===== src/rtl/ltssm_timer_arbiter.sv =====
// ltssm_timer_arbiter: one millisecond timeout timer shared by the RX and TX
// LTSSM masters. The block arbitrates between them round-robin, runs a
// prescaled ms counter for the current owner, and flags expiry only to that owner.
//
// Handshake: reqX is a level request and grantX is a level acknowledgement.
// The master raises reqX and holds it for as long as it wants the timer.
// grantX rises one cycle after reqX is first sampled (when the timer is free).
// grantX stays high until the master drops reqX; it falls the cycle after that.
// There is no preemption. While one master owns the timer, every input from
// the other master is ignored, and its request stays pending.
`timescale 1ns/1ps
module ltssm_timer_arbiter #(
  parameter int CLK_PER_MS = 16
) (
  input  logic       clk,
  input  logic       reset,
  input  logic       reqRx,
  input  logic [5:0] setTimerRx,
  input  logic       restartRx,
  input  logic       reqTx,
  input  logic [5:0] setTimerTx,
  input  logic       restartTx,
  output logic       grantRx,
  output logic       grantTx,
  output logic       timeOutRx,
  output logic       timeOutTx,
  output logic [5:0] elapsedMs,
  output logic       busy,
  output logic [1:0] dbgState
);

  localparam int PW = (CLK_PER_MS > 1) ? $clog2(CLK_PER_MS) : 1;
  localparam logic [PW-1:0] PRE_MAX = PW'(CLK_PER_MS - 1);
  localparam logic OWN_RX = 1'b0;
  localparam logic OWN_TX = 1'b1;

  typedef enum logic [1:0] {
    IDLE    = 2'd0,
    RUN     = 2'd1,
    EXPIRED = 2'd2
  } stateT;

  stateT         state, stateNext;
  logic          owner, ownerNext;
  logic          lastOwner, lastOwnerNext;
  logic [5:0]    duration, durationNext;
  logic [PW-1:0] prescaler, prescalerNext;
  logic [5:0]    msCount, msCountNext;
  logic          ownerReq;
  logic          ownerRestart;
  logic [5:0]    msInc;

  assign ownerReq     = (owner == OWN_TX) ? reqTx : reqRx;
  assign ownerRestart = (owner == OWN_TX) ? restartTx : restartRx;
  assign msInc        = msCount + 6'd1;

  // Next-state, arbitration and counter logic; the default is to hold every register
  always_comb begin
    stateNext     = state;
    ownerNext     = owner;
    lastOwnerNext = lastOwner;
    durationNext  = duration;
    prescalerNext = prescaler;
    msCountNext   = msCount;
    case (state)
      IDLE: begin
        if (reqRx || reqTx) begin
          // When both masters request, the one that did not own the timer last time wins
          ownerNext     = (reqRx && reqTx) ? ~lastOwner : reqTx;
          lastOwnerNext = ownerNext;
          durationNext  = (ownerNext == OWN_TX) ? setTimerTx : setTimerRx;
          prescalerNext = '0;
          msCountNext   = '0;
          stateNext     = RUN;
        end
      end
      RUN: begin
        if (!ownerReq) begin
          // A release takes priority over a restart or an expiry on the same edge
          stateNext     = IDLE;
          prescalerNext = '0;
          msCountNext   = '0;
        end else if (ownerRestart) begin
          prescalerNext = '0;
          msCountNext   = '0;
        end else if (duration == 6'd0) begin
          stateNext = EXPIRED;
        end else if (prescaler == PRE_MAX) begin
          prescalerNext = '0;
          msCountNext   = msInc;
          if (msInc == duration) stateNext = EXPIRED;
        end else begin
          prescalerNext = prescaler + PW'(1);
        end
      end
      EXPIRED: begin
        // Counters stay frozen here, so msCount still equals duration
        if (!ownerReq) begin
          stateNext     = IDLE;
          prescalerNext = '0;
          msCountNext   = '0;
        end else if (ownerRestart) begin
          stateNext     = RUN;
          prescalerNext = '0;
          msCountNext   = '0;
        end
      end
      default: begin
        stateNext     = IDLE;
        prescalerNext = '0;
        msCountNext   = '0;
      end
    endcase
  end

  // State and datapath registers; lastOwner resets to TX so RX wins the first contention
  always_ff @(posedge clk or posedge reset) begin
    if (reset) begin
      state     <= IDLE;
      owner     <= OWN_RX;
      lastOwner <= OWN_TX;
      duration  <= '0;
      prescaler <= '0;
      msCount   <= '0;
    end else begin
      state     <= stateNext;
      owner     <= ownerNext;
      lastOwner <= lastOwnerNext;
      duration  <= durationNext;
      prescaler <= prescalerNext;
      msCount   <= msCountNext;
    end
  end

  // Outputs decode registered state only, so an async reset clears them immediately
  always_comb begin
    busy      = (state != IDLE);
    grantRx   = busy && (owner == OWN_RX);
    grantTx   = busy && (owner == OWN_TX);
    timeOutRx = (state == EXPIRED) && (owner == OWN_RX);
    timeOutTx = (state == EXPIRED) && (owner == OWN_TX);
    elapsedMs = msCount;
    dbgState  = state;
  end

endmodule


===== config.mk =====
export PLATFORM = ihp-sg13g2
export DESIGN_NAME = ltssm_timer_arbiter
export DESIGN_NICKNAME = d
export VERILOG_FILES = /design/src/rtl/ltssm_timer_arbiter.sv
export SDC_FILE = /design/constraint.sdc
export NUM_CORES = 1
export LEC_CHECK = 0
export BUFFER_PORTS_ARGS = -buffer_cell sg13g2_buf_2
export CAP_MARGIN = 10
export CORE_UTILIZATION = 59
export DETAILED_ROUTE_END_ITERATION = 7
export GPL_TIMING_DRIVEN = 0
export HOLD_SLACK_MARGIN = 0.15
export PLACE_DENSITY = 0.95
export SYNTH_ARGS = -nofsm -noshare
export SYNTH_HDL_FRONTEND = slang
export SYNTH_SLANG_ARGS = --single-unit
export TNS_END_PERCENT = 5

===== constraint.sdc =====
create_clock -name clk -period 2.95 [get_ports clk]
set_input_delay 0.4425 -clock clk [delete_from_list [all_inputs] [get_ports clk]]
set_output_delay 0.4425 -clock clk [all_outputs]
set_load 0.03 [all_outputs]

# After elaboration in Yosys (flattened, before gate mapping)
# Cells that the tools add are included.
op_classes:
  reduce_logical: 13
  muxes: 29
  n_addsub: 2
  n_eq_ne: 11
  bitwise: 2
ops:
  columns: ["op", "count"]
  rows:
  - ["6-bit two-way mux", 8]
  - ["4-bit two-way mux", 7]
  - ["6-bit case mux with 3 select lines", 1]
  - ["2-bit two-way mux", 8]
  - ["4-bit != test (second input constant)", 4]
  - ["4-bit case mux with 3 select lines", 1]
  - ["6-bit by 1-bit adder with 6-bit output (second input constant)", 1]
  - ["6-bit equality test", 1]
  - ["6-bit zero test", 1]
  - ["3-bit != test (second input constant)", 2]
  - ["2-bit case mux with 3 select lines", 1]
  - ["1-bit logical AND", 5]
  - ["5-bit AND reduction", 1]
  - ["4-bit by 1-bit adder with 4-bit output (second input constant)", 1]
  - ["4-bit equality test (second input constant)", 1]
  - ["4-bit AND reduction", 1]
  - ["1-bit two-way mux", 3]
  - ["3-bit AND reduction", 1]
  - ["2-bit by 1-bit equality test with 1-bit output (second input constant)", 1]
  - ["2-bit equality test (second input constant)", 1]
  - ["2-bit zero test", 1]
  - ["2-bit != test (second input constant)", 1]
  - ["1-bit inverter", 2]
  - ["2-bit AND reduction", 1]
  - ["other kinds (2)", 2]
word_totals:
  elab_cells: 63
  register_bits: 20

# Depth between registers and ports, before layout
# Gate-level depths: netlist of the first run.
logic_depth:
  word_depth: 8
  ltp_mapped: 8

# Least setup slack after synthesis of the first run
# No wires, ideal clock.
synth_timing:
  path_kind: "in2reg"
  from: "input port restartTx"
  to: "register msCount[4], in the netlist elapsedMs[4]"
  path_stages: 6
  path_slack_ns: 1.653
  arrival_ns: 1.178
  required_time_ns: 2.831
  cell_sequence: "nand3b_1 -> o21ai_1 -> a21o_1 -> a22oi_1 -> a21oi_1 -> or2_1"
synth_via:
  elab_chain_cells: 4
synth_rtl:
  columns: ["item", "line_no", "source"]
  rows:
  - ["from (decl)", "22", "input logic restartTx,"]
  - ["1-bit two-way mux *", "54", "assign ownerRestart = (owner == OWN_TX) ? restartTx : restartRx;"]
  - ["6-bit two-way mux", "83", "end else if (ownerRestart) begin"]
  - ["6-bit two-way mux", "78", "if (!ownerReq) begin"]
  - ["6-bit case mux with 3 select lines", "65", "case (state)"]
  - ["to (signal assigned)", "131", "msCount <= msCountNext;"]
  - ["to (decl)", "48", "logic [5:0] msCount, msCountNext;"]
# Mark *: on every way between the ends. The rest lies on a longest branch, timed or not.
# A chain may end at the register's enable or synchronous reset.

# Final worst setup path of the first run
layout_timing:
  from: "input port reqRx"
  to: "register msCount[4], in the netlist elapsedMs[4]"
layout_via:
  elab_chain_cells: 3
layout_rtl:
  columns: ["item", "line_no", "source"]
  rows:
  - ["from (decl)", "17", "input logic reqRx,"]
  - ["1-bit two-way mux or 1-bit logical OR (tied branches)", "53, 67", null]
  - ["4-bit != test (no line) (tied with other cells)", null, null]
  - ["4-bit AND reduction (no line) or 6-bit case mux with 3 select lines (tied branches)", null, null]
# Parallel ways exist; a longest one is shown, timed or not.

==> results.py, run 1 <==
metrics = {
    "synth": {
        "synthesis.nets": 173,
        "synthesis.area_um2": 2270,
        "synth.largest_area_cell": "dfrbpq_1",
        "syn_inst": 155,
        "netlist.area_leader.share_pct": 43.1,
        "post_synth.cell_area_avg_um2": 14.7,
        "synth-seq-cells": 20,
        "yosys-top-cells-area": "dfrbpq_1, nand2_1, o21ai_1",
        "synth.distinct_cells": 28,
        "yosys_warnings": 1,
        "synth_seq_area_share_pct": 43.1,
    },
    "cts": {
        "root_buffer": "buf_2",
        "clockBufferDepth": 2,
        "h-tree-depth": 2,
        "cts.clk_slew.worst_paths_ns": 0.06,
        "numCtsBuffers": 5,
        "postCtsHoldBufs": 0,
        "cts_setup_buffers": 0,
        "cts.sinks": 20,
        "cts_tree": "built",
        "insertion_delay_ns": 0.19,
        "cts_resized": 0,
    },
    "sta": {
        "fin_ws_ns": 1.48,
        "tns_ns": 0,
        "tightest_slew_ns": 0.295,
        "fin_crit_ns": 1.47,
        "rsz0062_at_grt": "no",
        "clock.fmax_mhz": 682,
        "drv_fanout": 0,
        "maxSlewViolCount": 0,
        "timing.final.crit_share_pct": 49.7,
        "setup_viol": 0,
        "relSlewSlack_pct": 88.2,
        "hold_violations": 0,
        "fin_skew_ns": 0.00860,
    },
    "worst_setup_path": {
        "cp_max_fo": 8,
        "setup.worst_path.end_class": "flop",
        "crit_required_ns": 3.03,
        "start_kind": "primary input",
        "critPathArrivalTime_ns": 1.55,
        "crit_type": "primary input to flop",
        "rr_worst_depth": 8,
    },
    "die": {
        "die_area_um2": 9420,
        "io_pins": 31,
        "chipHeight_um": 97.1,
        "tap_cells": 0,
        "design.core.area_um2": 3720,
        "fp.dieW_um": 97.1,
        "initial_core_util_pct": 61.2,
        "row_count": 16,
    },
    "place": {
        "dp_hpwl_mm": 3.32,
        "place_inst": 190,
        "numPortBuffers": 30,
        "gp_congestion": 0.549,
        "dpl_worst_slack_ns": 1.29,
        "placed_area_um2": 2580,
    },
    "detailed_routing": {
        "first_pass_iters": 4,
        "post_drt_wl_per_cell_um": 21.7,
        "wl_mm": 4.22,
        "drt_iter0_markers": 70,
        "ant_nets": 0,
        "avgViaCountPerCell": 6.29,
        "drc": 0,
        "num_vias": 1226,
    },
    "finish": {
        "post-route-cell-area_um2": 2630,
        "final-instance-count-excl-fill": 195,
        "drive_above_1_share_pct": 19.5,
        "final_nets": 215,
        "fillers": 177,
        "syn_to_final_growth_pct": 15.6,
        "diodes": 0,
    },
    "global_routing": {
        "grt_pass1_vias": 1188,
        "grt_max_degree": 9,
        "antenna_found_initial": 0,
        "grt_use_total_pct": 6.68,
        "grt_pass1_wl_mm": 6.99,
        "grt-ovfl-total": 0,
    },
    "min_path": {
        "hold_path_class": "flop to flop",
        "min_path_cells": 2,
    },
    "power_and_ir_drop": {
        "p_total_w": 0.000868,
        "leakage_nw": 83.4,
        "peakVddDrop_mv": 2.40,
        "cellPowerDensity_nw_per_um2": 330,
    },
    "run": {
        "maxCapViolCount": 0,
    },
    "outcome": {
        "status": "completed",
    },
}
## report_power, final
part	switching [W]	total, W	internal, W
sequential	0.0000505	0.000508	0.000457
clock	0.0000547	0.0000885	0.0000337
combinational	0.000157	0.000272	0.000115
total	0.000262	0.000868	0.000606
## through the flow
stage / hold WS [ns] / util, %
finish: 0.298 / 70.7
global route: 0.324 / 70.7
CTS: 0.301 / 70.7
detailed placement: 0.286 / 69.5
global placement: 0.279 / 68.5
floorplan: 0.269 / -
## metal layers
metal	track usage, %	share of wire [%]	wire (µm)
Metal2	17.9	51	2170
Metal3	9.89	43	1810
Metal4	0	5.7	241
Metal5	0	0	0
## registers in the layout, indices dropped and copies added (netlist names)
signal and count:
lastOwner 1, duration 6, prescaler 4, dbgState 2, elapsedMs 6, owner 1
## Yosys cell counts (all sizes together)
| master | instances |
|---|---|
| a21o | 9 |
| a21oi | 7 |
| a221oi | 1 |
| a22oi | 10 |
| and2 | 5 |
| and3 | 2 |
| and4 | 1 |
| buf | 5 |
| dfrbpq | 20 |
| inv | 10 |
| mux2 | 1 |
| nand2 | 22 |
| nand2b | 6 |
| nand3 | 3 |
| nand3b | 2 |
| nand4 | 3 |
| nor2 | 13 |
| nor2b | 1 |
| nor3 | 4 |
| nor4 | 3 |
| o21ai | 14 |
| or2 | 2 |
| or4 | 1 |
| xnor2 | 8 |
| xor2 | 2 |
## cell type report
type                    instances  area [µm²]  share of cell area, %
clock buffers                   5        45.4                   1.73
flip-flops and latches         20         980                   37.3
repair buffers                 35         308                   11.7
plain buffers                   5        52.6                   2.00
inverters                      10        54.4                   2.07
multi-input cells             120        1190                   45.2
## cells by family after synthesis
| kind of cell | after synthesis | share of synthesized area (%) |
|---|---|---|
| and+or+nand+nor | 68 | 26.2 |
| xor gates and xnor gates | 10 | 6.39 |
| muxes | 1 | 0.798 |
| buffers and inverters | 15 | 4.71 |
| AOI/OAI and AO/OA | 41 | 18.8 |
| DFF | 20 | 43.1 |
## placed cells by master, fill, tap and decap left out, drive strengths merged
master   n
inv     10
nand2   22
xor2     2
nand2b   6
and4     1
and3     2
nand4    3
o21ai   14
a21o     9
nor2    13
xnor2    8
or4      1
and2     5
nand3    3
nor3     4
nand3b   2
a22oi   10
nor4     3
or2      2
dfrbpq  20
a21oi    7
nor2b    1
buf     45
mux2     1
a221oi   1
## critical path, stage by stage
cell	delay [ns]
buf_2	0.09
nand2b_2	0.06
o21ai_1	0.24
nand3b_1	0.19
buf_8	0.11
buf_1	0.13
nand2b_1	0.11
a21oi_1	0.08
or2_1	0.09
## worst paths after layout
path	end	slack, ns	from
worst max-delay path	elapsedMs[4]	1.48	reqRx
worst min-delay path	prescaler[3]	0.30	prescaler[3]
worst max register to register	elapsedMs[4]	1.49	owner
worst min register to register	prescaler[3]	0.30	prescaler[3]
max in group asynchronous	prescaler[1]	1.97	reset
min in group asynchronous	elapsedMs[5]	0.67	reset
Note: power is estimated with default switching activity, not from simulation.
==> inputs of run 2 (changes only) <==
--- a/config.mk
+++ b/config.mk
@@ -7,11 +7,11 @@
 export LEC_CHECK = 0
 export BUFFER_PORTS_ARGS = -buffer_cell sg13g2_buf_2
 export CAP_MARGIN = 10
-export CORE_UTILIZATION = 59
+export CORE_UTILIZATION = 54
 export DETAILED_ROUTE_END_ITERATION = 7
 export GPL_TIMING_DRIVEN = 0
 export HOLD_SLACK_MARGIN = 0.15
-export PLACE_DENSITY = 0.95
+export PLACE_DENSITY = 0.9
 export SYNTH_ARGS = -nofsm -noshare
 export SYNTH_HDL_FRONTEND = slang
 export SYNTH_SLANG_ARGS = --single-unit
==> constraint.sdc (replaced) <==
create_clock -name clk -period 1.44 [get_ports clk]
set_input_delay 0.216 -clock clk [delete_from_list [all_inputs] [get_ports clk]]
set_output_delay 0.216 -clock clk [all_outputs]
set_load 0.03 [all_outputs]
==> run 2 against run 1 <==
Effect of this change: clock skew up 0.0018 ns; clock power up 110%; register-to-register slack worse by 1.4 ns; critical path type is now flop to flop; cell count up 3.1%; die area up 5.9%.
==> results.py, run 2 (synthesized netlist as in run 1, its figures left out) <==
metrics = {
    "detailed_routing": {
        "top_layer_used": "Metal4",
        "drt_iter0_markers": 128,
        "num_vias": 1306,
        "ant_nets": 0,
        "drc": 0,
        "post_drt_wl_per_cell_um": 23.9,
        "routed-wl-metal4_um": 348,
        "wl_metal2_mm": 2.48,
        "wl_metal3_mm": 1.97,
        "first_pass_iters": 4,
        "avgViaCountPerCell": 6.50,
        "wl_mm": 4.80,
    },
    "place": {
        "dpl_worst_slack_ns": -0.0148,
        "placed_area_um2": 2580,
        "dp_hpwl_mm": 3.74,
        "gp_congestion": 0.549,
        "numPortBuffers": 30,
    },
    "die": {
        "tap_cells": 0,
        "row_count": 16,
        "initial_core_util_pct": 58.4,
        "die_area_um2": 9980,
        "io_pins": 31,
        "design.core.area_um2": 3890,
        "chipHeight_um": 99.9,
        "fp.dieW_um": 99.9,
    },
    "sta": {
        "hold_violations": 0,
        "tightest_slew_ns": 0.307,
        "fin_ws_ns": 0.119,
        "rsz0062_at_grt": "no",
        "tns_ns": 0,
        "holdWs_ns": 0.219,
        "clock.fmax_mhz": 757,
        "fin_skew_ns": 0.0104,
        "drv_fanout": 0,
        "relSlewSlack_pct": 87.7,
        "maxSlewViolCount": 0,
        "fin_crit_ns": 1.32,
        "timing.final.crit_share_pct": 91.7,
        "setup_viol": 0,
    },
    "worst_setup_path": {
        "r2r_slack_ns": 0.12,
        "r2r-start": "owner",
        "crit_required_ns": 1.52,
        "critPathArrivalTime_ns": 1.40,
        "cp_max_fo": 8,
        "setup.worst_path.end_class": "flop",
        "cp_slowest_stage_delay_ns": 0.26,
        "crit_type": "flop to flop",
        "crit_family": "compound AO/OA/AOI/OAI gates",
        "timing.rr.end": "elapsedMs[4]",
        "path_cells": "nand2b_2 -> o21ai_1 -> buf_1 -> a21o_1 -> a22oi_1 -> a21oi_1 -> or2_1",
        "path_buf_inv": 1,
        "start_kind": "flop",
        "rr_worst_depth": 7,
        "cp_slowest_cell": "a22oi_1",
    },
    "cts": {
        "h-tree-depth": 2,
        "cts.sinks": 20,
        "clockBufferDepth": 2,
        "insertion_delay_ns": 0.19,
        "cts_tree": "built",
        "numCtsBuffers": 5,
        "root_buffer": "buf_2",
        "cts.clk_slew.worst_paths_ns": 0.06,
    },
    "min_path": {
        "hold_start": "setTimerTx[0]",
        "hold-path-endpoint": "duration[0]",
        "min_path_cells": 3,
        "hold_path_class": "primary input to flop",
    },
    "finish": {
        "final_nets": 221,
        "fillers": 195,
        "layout_commonest_cell": "buf_2",
        "drive_above_1_share_pct": 21.4,
        "diodes": 0,
        "mostFrequentLayoutCells": "buf_2, nand2_1, dfrbpq_1",
        "post-route-cell-area_um2": 2680,
        "syn_to_final_growth_pct": 18.0,
    },
    "outcome": {
        "status": "completed",
    },
    "global_routing": {
        "grt_max_degree": 9,
        "grt-ovfl-total": 0,
        "grt_use_total_pct": 7.11,
        "grt_pass1_wl_mm": 7.55,
        "antenna_found_initial": 0,
        "grt_pass1_vias": 1221,
    },
    "power_and_ir_drop": {
        "cellPowerDensity_nw_per_um2": 675,
        "leakage_nw": 89.9,
        "peakVddDrop_mv": 6.27,
        "p_total_w": 0.00181,
    },
    "run": {
        "maxCapViolCount": 0,
    },
}
[run 2: power breakdown]
group	switching (W)	total (W)	internal, W
Sequential	0.000105	0.00104	0.000939
Clock	0.000114	0.000183	0.0000691
Combinational	0.000341	0.000584	0.000243
Total	0.000560	0.00181	0.00125
[run 2: worst max path at each step]
stage                             from      endpoint  slack [ns]  cells after the start
final                            owner  elapsedMs[4]        0.12                      7
after floorplan           elapsedMs[2]   dbgState[0]        0.16                      6
after detailed placement         reqRx  elapsedMs[4]       -0.01                      9
after global placement    elapsedMs[1]   dbgState[0]        0.11                      6
after global routing             owner  elapsedMs[4]        0.01                      7
after CTS                 elapsedMs[2]   dbgState[0]        0.02                      6
[run 2: timing repair]
| action | in CTS | in global routing |
|---|---|---|
| setup buffers | 3 | 3 |
| pin swaps | 1 | 2 |
| hold buffers | 0 | 0 |
| setup endpoints to repair | 4 | 5 |
| gates resized for setup | 1 | 3 |
| gates cloned | 0 | 0 |
[run 2: layout make-up]
cell class	instances	area (µm²)	share of cell area, %
plain buffers	5	52.6	1.96
clock buffers	5	45.4	1.69
inverters	10	54.4	2.03
multi-input cells	120	1190	44.5
flip-flops and latches	20	982	36.6
repair buffers	41	356	13.3
[run 2: through the flow]
stage / cells / utilization [%]
3_3_place_gp: 185 / 65.4
3_5_place_dp: 190 / 66.4
4_1_cts: 198 / 68.2
2_1_floorplan: 155 / -
5_1_grt: 201 / 69.0
6_report: 201 / 69.0
[run 2: worst register-to-register path: stages (launching register included)]
cell	delay, ns
dfrbpq_2	0.24
nand2b_2	0.11
o21ai_1	0.09
buf_1	0.11
a21o_1	0.14
a22oi_1	0.26
a21oi_1	0.14
or2_1	0.13
[run 2: metal layers]
metal   GRT usage [%]  vias up
Metal4          0.300        0
Metal2           18.7      603
Metal1              -      648
Metal5              0        -
Metal3           10.5       55
==> inputs of run 3 (changes only) <==
--- a/config.mk
+++ b/config.mk
@@ -5,6 +5,7 @@
 export SDC_FILE = /design/constraint.sdc
 export NUM_CORES = 1
 export LEC_CHECK = 0
+export ABC_AREA = 1
 export BUFFER_PORTS_ARGS = -buffer_cell sg13g2_buf_2
 export CAP_MARGIN = 10
 export CORE_UTILIZATION = 54
==> run 3 against run 2 <==
Effect of this change: sequential power about the same; die area decreased by 1.3%; total power rose by 6.7%; sequential share of layout area increased by 1.6 points; sequential cell count stayed put; count of clock-buffer cells in the layout is the same; worst hold slack worse by 0.012 ns; fmax increased by 5.0%; via count shrank 8.5%; critical path depth up 3; setup slack gained 0.063 ns; critical endpoint is now elapsedMs[5]; synthesized cell count up 9.0%.
==> results.py, run 3 <==
metrics = {
    "outcome": {
        "status": "completed",
    },
    "sta": {
        "maxSlewViolCount": 0,
        "clock.fmax_mhz": 795,
        "setup_viol": 0,
        "fin_skew_ns": 0.00573,
        "fin_ws_ns": 0.182,
        "tightest_slew_ns": 0.231,
        "rsz0062_at_grt": "no",
        "fin_crit_ns": 1.26,
        "hold_violations": 0,
        "drv_fanout": 0,
        "relSlewSlack_pct": 90.8,
        "tns_ns": 0,
        "timing.final.crit_share_pct": 87.3,
    },
    "place": {
        "placed_area_um2": 2520,
        "dpl_worst_slack_ns": 0.170,
        "dp_hpwl_mm": 3.41,
        "numPortBuffers": 30,
        "gp_congestion": 0.567,
        "place_inst": 202,
    },
    "finish": {
        "post-route-cell-area_um2": 2570,
        "syn_to_final_growth_pct": 15.2,
        "drive_above_1_share_pct": 24.6,
        "final_nets": 227,
        "final-instance-count-excl-fill": 207,
        "finalCoreUtilization_pct": 66.4,
        "layout_commonest_cell": "nand2_1",
        "mostFrequentLayoutCells": "nand2_1, buf_2, inv_1",
        "fillers": 189,
        "diodes": 0,
    },
    "worst_setup_path": {
        "cp_max_fo": 7,
        "crit_start": "owner",
        "crit_type": "flop to flop",
        "setup.worst_path.end_class": "flop",
        "critPathArrivalTime_ns": 1.32,
        "start_kind": "flop",
        "crit_required_ns": 1.50,
        "r2r-start": "owner",
    },
    "die": {
        "fp.dieW_um": 99.2,
        "initial_core_util_pct": 57.7,
        "row_count": 16,
        "chipHeight_um": 99.2,
        "tap_cells": 0,
        "die_area_um2": 9840,
        "io_pins": 31,
        "design.core.area_um2": 3860,
    },
    "detailed_routing": {
        "num_vias": 1195,
        "drc": 0,
        "post_drt_wl_per_cell_um": 19.7,
        "first_pass_iters": 4,
        "ant_nets": 0,
        "wl_mm": 4.07,
        "drt_iter0_markers": 51,
        "avgViaCountPerCell": 5.77,
    },
    "synth": {
        "synth.distinct_cells": 24,
        "ys.flop_type": "dfrbpq_1",
        "synth-seq-cells": 20,
        "synthesis.nets": 187,
        "yosys-top-cells-area": "dfrbpq_1, nand2_1, nand3_1",
        "yosys_warnings": 1,
        "synth.largest_area_cell": "dfrbpq_1",
        "synth_most_common_cell": "nand2_1",
        "netlist.area_leader.share_pct": 44.0,
        "synth_seq_area_share_pct": 44.0,
        "post_synth.cell_area_avg_um2": 13.2,
        "synth_common_cells": "nand2_1, inv_1, dfrbpq_1",
        "synthesis.area_um2": 2230,
        "syn_inst": 169,
    },
    "global_routing": {
        "grt_pass1_wl_mm": 6.78,
        "grt_pass1_vias": 1153,
        "antenna_found_initial": 0,
        "grt_use_total_pct": 6.38,
        "grt_max_degree": 9,
        "grt-ovfl-total": 0,
    },
    "cts": {
        "cts_resized": 0,
        "cts.clk_slew.worst_paths_ns": 0.06,
        "root_buffer": "buf_2",
        "cts_setup_buffers": 0,
        "cts.sinks": 20,
        "numCtsBuffers": 5,
        "h-tree-depth": 2,
        "cts_tree": "built",
        "insertion_delay_ns": 0.19,
        "clockBufferDepth": 2,
        "postCtsHoldBufs": 0,
    },
    "run": {
        "maxCapViolCount": 0,
    },
    "min_path": {
        "hold_path_class": "primary input to flop",
        "hold_start": "setTimerTx[0]",
    },
    "power_and_ir_drop": {
        "peakVddDrop_mv": 6.81,
        "leakage_nw": 96.6,
        "cellPowerDensity_nw_per_um2": 754,
    },
}
-- run 3: metal layers --
| layer | part of all wire (%) | wire, µm | up-vias | GRT usage (%) |
|---|---|---|---|---|
| Metal1 | - | - | 625 | - |
| Metal2 | 51 | 2090 | 521 | 15.9 |
| Metal3 | 43 | 1770 | 49 | 10.1 |
| Metal4 | 5.3 | 217 | 0 | 0.203 |
| Metal5 | 0 | 0 | - | 0 |
-- run 3: critical path: stages (launching register included) --
cell and delay (ns):
dfrbpq_1 0.25, nand2_1 0.08, o21ai_1 0.07, nand3_1 0.17, nor2_2 0.15, nand2_2 0.07
nand2_2 0.07, a21o_2 0.09, buf_8 0.08, nand2_1 0.05, o21ai_1 0.04
-- run 3: through the flow --
step / hold slack, ns / total power (W)
6_report: 0.207 / 0.00193
5_1_grt: 0.185 / 0.00207
3_3_place_gp: 0.275 / 0.00172
3_5_place_dp: 0.299 / 0.00177
4_1_cts: 0.202 / 0.00194
2_1_floorplan: 0.267 / 0.00157
-- run 3: logic make-up after synthesis --
kind of cell	synth area share [%]
xor gates and xnor gates	1.96
AOI/OAI and AO/OA	8.88
and+or+nand+nor	37.9
DFF	44.0
buffers and inverters	7.25
-- run 3: cell type report --
class	count	area, µm²	area share (%)
clock buffers	5	45.4	1.77
repair buffers	33	294	11.5
inverters	24	131	5.09
multi-input cells	123	1090	42.3
flip-flops and latches	20	980	38.2
plain buffers	2	30.8	1.20
-- run 3: path summary, 6_finish.rpt --
path                       slack, ns  cells after the start            to
setup / recovery                0.18                     10  elapsedMs[5]
hold / removal                  0.21                      3   duration[0]
setup reg to reg                0.18                     10  elapsedMs[5]
hold reg to reg                 0.32                      2     lastOwner
max in group asynchronous       0.74                      4         owner
min in group asynchronous       0.40                      3  prescaler[2]
-- run 3: power by group --
| part | internal, W | switching, W |
|---|---|---|
| clock | 0.0000689 | 0.000108 |
| combinational | 0.000282 | 0.000417 |
| sequential | 0.000969 | 0.0000877 |
